==> src/rtl/pipeline_ctrl_pkg.sv <==
// Shared encodings and defaults for the 3-stage core sequencer.
// Covers FSM state codes, write-back source selects and the reset/drain lengths.
package pipeline_ctrl_pkg;

    typedef enum logic [2:0] {
        ST_RST    = 3'd0,
        ST_LOAD   = 3'd1,
        ST_IDLE   = 3'd2,
        ST_RUN    = 3'd3,
        ST_DRAIN  = 3'd4,
        ST_DUMP   = 3'd5,
        ST_HALTED = 3'd6
    } state_e;

    localparam logic [1:0] MXRB_SEL_ALU = 2'b00;
    localparam logic [1:0] MXRB_SEL_DM  = 2'b01;
    localparam logic [1:0] MXRB_SEL_PC  = 2'b10;

    localparam int unsigned DEF_RST_CYCLES   = 32'd2;
    localparam int unsigned DEF_DRAIN_CYCLES = 32'd2;

    localparam int CNT_W = 8;

    function automatic logic [31:0] sat_inc(input logic [31:0] v);
        return (v == 32'hFFFF_FFFF) ? v : v + 32'd1;
    endfunction

endpackage

==> src/rtl/pipeline_ctrl_hazard.sv <==
// Load-use detector: flags an ID instruction that reads a register an in-flight
// data-memory load in EX is about to write. Purely combinational.
module hazard_unit
    import pipeline_ctrl_pkg::*;
#(
    parameter logic [1:0] MXRB_DM = MXRB_SEL_DM
) (
    input  logic [3:0] id_ra_i,
    input  logic [3:0] id_rb_i,
    input  logic       id_use_ra_i,
    input  logic       id_use_rb_i,
    input  logic [3:0] ex_wc_i,
    input  logic       ex_w_rb_i,
    input  logic [1:0] ex_s_mxrb_i,
    output logic       hazard_o
);

    logic ex_is_load_s;
    logic ra_match_s;
    logic rb_match_s;

    assign ex_is_load_s = ex_w_rb_i & (ex_s_mxrb_i == MXRB_DM);
    assign ra_match_s   = id_use_ra_i & (id_ra_i == ex_wc_i);
    assign rb_match_s   = id_use_rb_i & (id_rb_i == ex_wc_i);
    assign hazard_o     = ex_is_load_s & (ra_match_s | rb_match_s);

endmodule

==> src/rtl/pipeline_ctrl.sv <==
// Lifecycle sequencer (boot, load, run, drain, dump) for the 3-stage core.
// Optional performance counters are built only when PIPELINE_CTRL_PERF_CNT_EN is defined.
module pipeline_ctrl
    import pipeline_ctrl_pkg::*;
#(
    parameter int unsigned RST_CYCLES   = DEF_RST_CYCLES,
    parameter int unsigned DRAIN_CYCLES = DEF_DRAIN_CYCLES,
    parameter logic [1:0]  MXRB_DM      = MXRB_SEL_DM
) (
    input  logic        CLK,
    input  logic        RESET,
    input  logic        start,
    input  logic        halt_req,
    input  logic        branch_taken,
    input  logic [3:0]  id_RA,
    input  logic [3:0]  id_RB,
    input  logic        id_use_RA,
    input  logic        id_use_RB,
    input  logic [3:0]  ex_WC,
    input  logic        ex_W_RB,
    input  logic [1:0]  ex_S_MXRB,
    output logic        pc_RESET,
    output logic        im_RESET,
    output logic        rb_RESET,
    output logic        tf_RESET,
    output logic        dm_RESET,
    output logic        pc_ENABLE,
    output logic        reg_ifid_exmem_ENABLE,
    output logic        reg_ifid_exmem_RESET,
    output logic        reg_exmem_wb_ENABLE,
    output logic        reg_exmem_wb_RESET,
    output logic        im_read_file,
    output logic        dm_write_file,
    output logic [2:0]  state,
    output logic [31:0] cycle_cnt,
    output logic [31:0] stall_cnt,
    output logic [31:0] flush_cnt
);

    localparam logic [CNT_W-1:0] RST_LOAD   = CNT_W'(RST_CYCLES - 32'd1);
    localparam logic [CNT_W-1:0] DRAIN_LOAD = CNT_W'(DRAIN_CYCLES - 32'd1);
    localparam logic [CNT_W-1:0] CNT_ONE    = {{(CNT_W-1){1'b0}}, 1'b1};

    state_e           state_q;
    logic [CNT_W-1:0] cnt_q;
    logic             hazard_s;
    logic             in_run_s;
    logic             flush_s;
    logic             stall_s;
    logic             halt_s;

    hazard_unit #(
        .MXRB_DM (MXRB_DM)
    ) u_hazard (
        .id_ra_i     (id_RA),
        .id_rb_i     (id_RB),
        .id_use_ra_i (id_use_RA),
        .id_use_rb_i (id_use_RB),
        .ex_wc_i     (ex_WC),
        .ex_w_rb_i   (ex_W_RB),
        .ex_s_mxrb_i (ex_S_MXRB),
        .hazard_o    (hazard_s)
    );

    // A taken branch squashes the hazard and halt of the wrong-path ID instruction.
    assign in_run_s = (state_q == ST_RUN);
    assign flush_s  = in_run_s & branch_taken;
    assign stall_s  = in_run_s & ~branch_taken & hazard_s;
    assign halt_s   = in_run_s & ~branch_taken & ~hazard_s & halt_req;

    // Lifecycle FSM with a shared down-counter for the RST and DRAIN dwell times.
    always_ff @(posedge CLK) begin
        if (RESET) begin
            state_q <= ST_RST;
            cnt_q   <= RST_LOAD;
        end else begin
            case (state_q)
                ST_RST: begin
                    if (cnt_q == '0) state_q <= ST_LOAD;
                    else             cnt_q   <= cnt_q - CNT_ONE;
                end
                ST_LOAD: state_q <= ST_IDLE;
                ST_IDLE: begin
                    if (start) state_q <= ST_RUN;
                    else       state_q <= ST_IDLE;
                end
                ST_RUN: begin
                    if (halt_s) begin
                        state_q <= ST_DRAIN;
                        cnt_q   <= DRAIN_LOAD;
                    end else begin
                        state_q <= ST_RUN;
                    end
                end
                ST_DRAIN: begin
                    if (cnt_q == '0) state_q <= ST_DUMP;
                    else             cnt_q   <= cnt_q - CNT_ONE;
                end
                ST_DUMP: state_q <= ST_HALTED;
                ST_HALTED: begin
                    if (start) begin
                        state_q <= ST_RST;
                        cnt_q   <= RST_LOAD;
                    end else begin
                        state_q <= ST_HALTED;
                    end
                end
                default: begin
                    state_q <= ST_RST;
                    cnt_q   <= RST_LOAD;
                end
            endcase
        end
    end

    // Control decode from the state register plus the RUN stall/flush/halt terms.
    always_comb begin
        pc_RESET              = 1'b0;
        im_RESET              = 1'b0;
        rb_RESET              = 1'b0;
        tf_RESET              = 1'b0;
        dm_RESET              = 1'b0;
        pc_ENABLE             = 1'b0;
        reg_ifid_exmem_ENABLE = 1'b0;
        reg_ifid_exmem_RESET  = 1'b0;
        reg_exmem_wb_ENABLE   = 1'b0;
        reg_exmem_wb_RESET    = 1'b0;
        im_read_file          = 1'b0;
        dm_write_file         = 1'b0;
        case (state_q)
            ST_LOAD:   im_read_file = 1'b1;
            ST_IDLE:   im_read_file = 1'b0;
            ST_RUN: begin
                pc_ENABLE             = ~(stall_s | halt_s);
                reg_ifid_exmem_ENABLE = 1'b1;
                reg_ifid_exmem_RESET  = flush_s | stall_s | halt_s;
                reg_exmem_wb_ENABLE   = 1'b1;
            end
            ST_DRAIN: begin
                reg_ifid_exmem_RESET = 1'b1;
                reg_exmem_wb_ENABLE  = 1'b1;
            end
            ST_DUMP:   dm_write_file = 1'b1;
            ST_HALTED: dm_write_file = 1'b0;
            default: begin
                pc_RESET             = 1'b1;
                im_RESET             = 1'b1;
                rb_RESET             = 1'b1;
                tf_RESET             = 1'b1;
                dm_RESET             = 1'b1;
                reg_ifid_exmem_RESET = 1'b1;
                reg_exmem_wb_RESET   = 1'b1;
            end
        endcase
    end

    assign state = state_q;

`ifdef PIPELINE_CTRL_PERF_CNT_EN
    logic [31:0] cycle_cnt_q;
    logic [31:0] stall_cnt_q;
    logic [31:0] flush_cnt_q;

    // Saturating performance counters, cleared whenever the sequencer is in RST.
    always_ff @(posedge CLK) begin
        if (RESET || (state_q == ST_RST)) begin
            cycle_cnt_q <= 32'd0;
            stall_cnt_q <= 32'd0;
            flush_cnt_q <= 32'd0;
        end else begin
            if (in_run_s || (state_q == ST_DRAIN)) cycle_cnt_q <= sat_inc(cycle_cnt_q);
            if (stall_s)                           stall_cnt_q <= sat_inc(stall_cnt_q);
            if (flush_s)                           flush_cnt_q <= sat_inc(flush_cnt_q);
        end
    end

    assign cycle_cnt = cycle_cnt_q;
    assign stall_cnt = stall_cnt_q;
    assign flush_cnt = flush_cnt_q;
`else
    assign cycle_cnt = 32'd0;
    assign stall_cnt = 32'd0;
    assign flush_cnt = 32'd0;
`endif

endmodule

==> config.mk <==
export PLATFORM = asap7
export DESIGN_NAME = pipeline_ctrl
export DESIGN_NICKNAME = d
export VERILOG_FILES = /design/src/rtl/pipeline_ctrl_pkg.sv /design/src/rtl/pipeline_ctrl_hazard.sv /design/src/rtl/pipeline_ctrl.sv
export SDC_FILE = /design/constraint.sdc
export NUM_CORES = 1
export LEC_CHECK = 0
export ABC_AREA = 1
export BUFFER_PORTS_ARGS = -buffer_cell BUFx2_ASAP7_75t_R
export CORE_MARGIN = 1.5
export CORE_UTILIZATION = 35
export CORNER = TC
export CTS_CLUSTER_DIAMETER = 30
export DETAILED_ROUTE_END_ITERATION = 6
export HOLD_SLACK_MARGIN = 5.0
export PLACE_DENSITY = 0.7
export SLEW_MARGIN = 5
export SYNTH_ARGS = -nofsm -noshare
export SYNTH_HDL_FRONTEND = slang
export SYNTH_SLANG_ARGS = --single-unit
==> constraint.sdc <==
# times in ps, capacitances in fF
create_clock -name CLK -period 620 [get_ports CLK]
set_input_delay 93 -clock CLK [delete_from_list [all_inputs] [get_ports CLK]]
set_output_delay 93 -clock CLK [all_outputs]
set_load 1 [all_outputs]
==> metrics.txt, run 1 <==
DRT Wirelength=461 um; simple logic cell fraction of the synthesized area=0.2289; Clock transition at path regs=approximately 21 ps; Synth Cell Area=22.61 sq um; maximum buffer depth of the clock tree=2; remaining global-route overflow=0; final setup fails=0; Worst Hold Class=register to register; Comb power frac=0.685; fin crit share=0.6559; main combinational cell family by area after synthesis=buffers and inverters; register share of total power=0.244; setup slack after layout=213.3 ps; f_max=about 2.5 GHz; DRT antenna net count=0; Worst EP arrival=314 ps; Worst setup SP type=register; P per Cell Area=between 8000 and 9000 nW/um^2; Lkg Pwr=around 0.015 uW; sw frac=0.4935; Fillers=365; Cell Int Power=96.64 uW; Synth Area per Inst=0.1001 sq um; xor/xnor share of the synthesized area=0.07801; post-CTS sizing=0; CTS buffer count=3; Die X=11.04 um; via count=1440; RD Place Congestion=0.5001; CP required=around 530 ps; root buf cell=BUFx2; H-tree depth=1; first-pass GRT wire length=713 um; most common cell in the netlist=BUFx2; NetSw=94.17 uW; Post-CTS Setup Bufs=0; ranking of synthesized cells by area=BUFx2, DFFHQNx1, AOI21x1; Synth Warn #=1; Final Slew Violations=0; Rel. slew slack=0.6954; post-synthesis compound-gate area fraction=0.1554; core outline area=about 63 sq um; cells after synthesis=between 200 and 250; clock sinks=11; VDD IR max=around 1.4 mV; Initial Util=0.3614; synth cell count leaders=BUFx2, AOI21x1, INVx1, NAND2x1, DFFHQNx1; Overall Global Routing Usage=0.04476; crit end category=output port; num rows=29; Synth top area share=0.3288; Netlist cell types=28; Most used DFF post-synth=DFFHQNx1; Async SR Flop Fraction=0; fin cells=roughly 310; Worst Clk Skew=~2.4 ps; CTS tree=done; Yosys top cell by area=BUFx2; largest net degree at the start of global routing=12; Port Buf Inserts=36; CP Class=register to output port; flops & latches, synth=11; worst slew pin tran=97.47 ps; fin crit period=406.7 ps; I/O pin count=133; NumNets Final=279; Skew-Pair Late Insertion Delay=slightly above 40 ps; total placed cells including tap cells=310; DRC violations left=0; via/cell ratio=~4.6; DP Worst Slack=between 200 and 250 ps; drt first-iter violations=9; DPL Wire Length=428.1 um; Setup TNS=0 ps; Synth-to-Final Area Change=3.931%; number of failing hold endpoints at the final stage=0; hold buffers post-CTS=0; crit path max fanout=7; RSZ-0062 raised after global routing=false; chip height=11.04 um; antenna cells=0; wire per inst=1.468 um; vias in the first global route=1541; Adder-Cell Fraction of Synth Area=0; status=finished, final reports clean; die area=121.8 sq um; layout cell share with drive strength beyond 1=0.2461; drt pass-1 iters=2; number of max-cap violations=0; power share of the clock group=0.072; register area share after synthesis=0.1418
## worst paths after layout
| path | start | to | slack (ps) | cells past startpoint |
|---|---|---|---|---|
| max reg2reg | state[1] | cnt_q[3] | 319 | 8 |
| max | state[1] | pc_ENABLE | 213 | 7 |
| min reg2reg | cnt_q[7] | cnt_q[7] | 67 | 1 |
| min | cnt_q[7] | cnt_q[7] | 67 | 1 |
## metal layers
layer | vias up | wire, um | track usage
M4 | 73 | 72 | 0.03560
M5 | 0 | 59 | 0.03677
M1 | 572 | - | -
M3 | 147 | 185 | 0.07569
M6 | 0 | 0 | 0
M2 | 648 | 143 | 0.07601
M7 | - | 0 | 0
## critical path: stages (launching register included)
cell and delay [ps]:
DFFHQNx1 90, INVx8 20, AND3x1 46, AND3x4 37, INVx2 8, OAI21x1 32
AOI21x1 16, BUFx2 23
## sequential cells by signal, indices dropped and copies added (netlist names)
name   flops
cnt_q      8
state      3
## layout make-up
type | instances | area [sq um] | area share
Multi-Input combinational cell | 90 | 10.45 | 0.4448
Tie cell | 96 | 4.199 | 0.1787
Sequential cell | 11 | 3.208 | 0.1365
Timing Repair Buffer | 36 | 2.624 | 0.1117
Tap cell | 58 | 1.691 | 0.07196
Inverter | 19 | 1.035 | 0.04404
Clock buffer | 4 | 0.2916 | 0.01241
## placed cells by master, fill, tap and decap left out, drive strengths merged
cell,n
XNOR2,4
NOR3,2
BUF,40
OR4,1
XOR2,7
AO221,1
AO21,4
NOR2,10
TIELO,96
NAND2,15
AND2,4
OAI21,7
OA21,1
AOI21,15
DFFHQN,11
AND3,6
NAND3,6
OR3,3
AND4,2
INV,19
AOI211,2
## kinds of logic after synthesis
kind of cell	Yosys count
compound gates	30
xor+xnor	11
buf+inv	124
flops	11
other cells	1
simple gates	49
## power by group through the flow
| stage | sequential, uW | combinational [uW] | clock (uW) |
|---|---|---|---|
| after floorplan | 42.5 | 130 | 0 |
| after global routing | 47.1 | 139 | 14.6 |
| after detailed placement | 47.6 | 131 | 0 |
| final | 46.5 | 131 | 13.7 |
| after global placement | 47.5 | 130 | 0 |
| after CTS | 46.5 | 132 | 14.0 |
## per-stage QoR
step	hold WS [ps]	utilization	instance area, sq um	power, uW
2_1_floorplan	64.43	-	26.77	173.0
3_3_place_gp	67.58	0.3709	23.21	177.9
3_5_place_dp	67.74	0.3709	23.21	178.9
4_1_cts	67.93	0.3756	23.50	192.4
5_1_grt	70.18	0.3756	23.50	200.5
6_report	67.15	0.3756	23.50	190.8
Power figures use the tool's default switching activity.
==> run 2: changes to the inputs <==
Clock period 620 ps to 380 ps, I/O delays scaled along.
==> run 2 against run 1 <==
Via count rose by 0.21%. Combinational power rose by 63%. Sequential power rose by 64%. Critical path depth did not move. Sequential share of layout area rose by 0.054 points. First-iteration DRC count rose by 44%. Clock power rose by 64%. Critical path type unchanged. Critical endpoint unchanged. Largest cell class unchanged. Highest routed layer unchanged.
==> metrics.txt, run 2 (synthesized netlist as in run 1, its figures left out) <==
Area after DPL=23.21 sq um; final setup fails=0; critical path's largest stage delay=86 ps; NumNets Final=279; Routed M4 length=78 um; setup slack after layout=~17 ps; drt pass-1 iters=3; chip height=11.04 um; Post-CTS Setup Bufs=0; first-pass GRT wire length=709 um; slowest CP cell=DFFHQNx1; Top reg by flops=cnt_q; DRT Wirelength=463 um; DRC violations left=0; Synth-to-Final Area Change=3.995%; hold buffers post-CTS=0; RSZ-0062 raised after global routing=false; clock sinks=11; VDD IR max=2.750 mV; number of failing hold endpoints at the final stage=0; worst slew pin tran=84.61 ps; CTS buffer count=3; commonest non-fill, non-tap cell in the layout=TIELOx1; post-CTS sizing=0; CTS tree=done; wire per inst=1.475 um; max FFs per register=8; Worst setup SP type=register; DPL Wire Length=430.2 um; Fillers=between 300 and 400; FF/Latch Area=between 3 and 4 sq um; DP Worst Slack=60.21 ps; CP required=323 ps; hold slack=between 40 and 50 ps; via count=1443; drt first-iter violations=13; M2 wire length=138 um; P per Cell Area=roughly 13000 nW/um^2; Die X=11.04 um; fin cells=314; Rel. slew slack=0.7356; Worst Hold Class=input pin to register; H-tree depth=1; Lkg Pwr=0.01544 uW; die area=121.8 sq um; Skew-Pair Late Insertion Delay=40 ps; Worst EP arrival=306 ps; top cell family by delay on the critical path=flip-flops; RD Place Congestion=0.4973; Initial Util=0.3614; Final Slew Violations=0; M3 wire len=190 um; core outline area=62.58 sq um; crit end category=output port; CP cell instances=INVx6 -> AND3x1 -> AND3x4 -> INVx2 -> OAI21x1 -> AOI21x1 -> BUFx2; worst path buffer plus inverter count=3; Worst Clk Skew=2.480 ps; fin crit share=0.9565; DRT antenna net count=0; Setup TNS=0 ps; total placed cells including tap cells=310; Clock transition at path regs=22 ps; Port Buf Inserts=36; root buf cell=BUFx2; Overall Global Routing Usage=0.04401; num rows=29; number of max-cap violations=0; remaining global-route overflow=0; largest net degree at the start of global routing=12; crit path max fanout=7; I/O pin count=133; CP Class=register to output port; status=finished, final reports clean; maximum buffer depth of the clock tree=2; layout cell share with drive strength beyond 1=0.2500; antenna cells=0; vias in the first global route=1518; fin crit period=363.5 ps; area of the multi-input gates=10.45 sq um; f_max=2.751 GHz; most frequent cells in the layout=TIELOx1, BUFx2, NAND2x1, INVx1, AOI21x1; Post-Layout Inst Area=23.52 sq um; via/cell ratio=4.596
[run 2: cell count changes in the layout (fill, tap and decap cells not counted)]
| cell | delta |
|---|---|
| DFFHQNx1 | -1 |
| DFFHQNx2 | +1 |
[run 2: area by class of cell]
class | count | share of cell area
Timing Repair Buffer | 36 | 0.1116
Inverter | 19 | 0.04402
Multi-Input combinational cell | 90 | 0.4445
Clock buffer | 4 | 0.01240
Tie cell | 96 | 0.1785
Sequential cell | 11 | 0.1370
Tap cell | 58 | 0.07192
[run 2: final timing paths]
kind	startpoint	cells past startpoint	endpoint	slack, ps
hold / removal	RESET	2	cnt_q[4]	47
hold reg to reg	cnt_q[7]	1	cnt_q[7]	68
setup reg to reg	state[0]	8	cnt_q[2]	86
setup / recovery	state[0]	7	pc_ENABLE	17
[run 2: per-stage QoR]
step             util  power (uW)
2_1_floorplan       -       282.2
5_1_grt        0.3758       327.7
4_1_cts        0.3756       313.6
3_3_place_gp   0.3709       290.6
3_5_place_dp   0.3709       291.5
6_report       0.3758       311.8
[run 2: where the power goes]
group	switching (uW)	total (uW)	leakage, uW	internal, uW
combinational	125	213	0.0127	87.5
sequential	16.8	76.4	0.00250	59.6
clock	11.7	22.4	0.000273	10.7
total	154	312	0.0154	158
[run 2: per-layer routing]
metal	part of all wire	vias up	track usage
M3	0.41	152	0.07669
M5	0.12	0	0.03273
M1	-	572	-
M6	0	0	0
M4	0.17	73	0.03756
M2	0.30	646	0.07277
M7	0	-	0
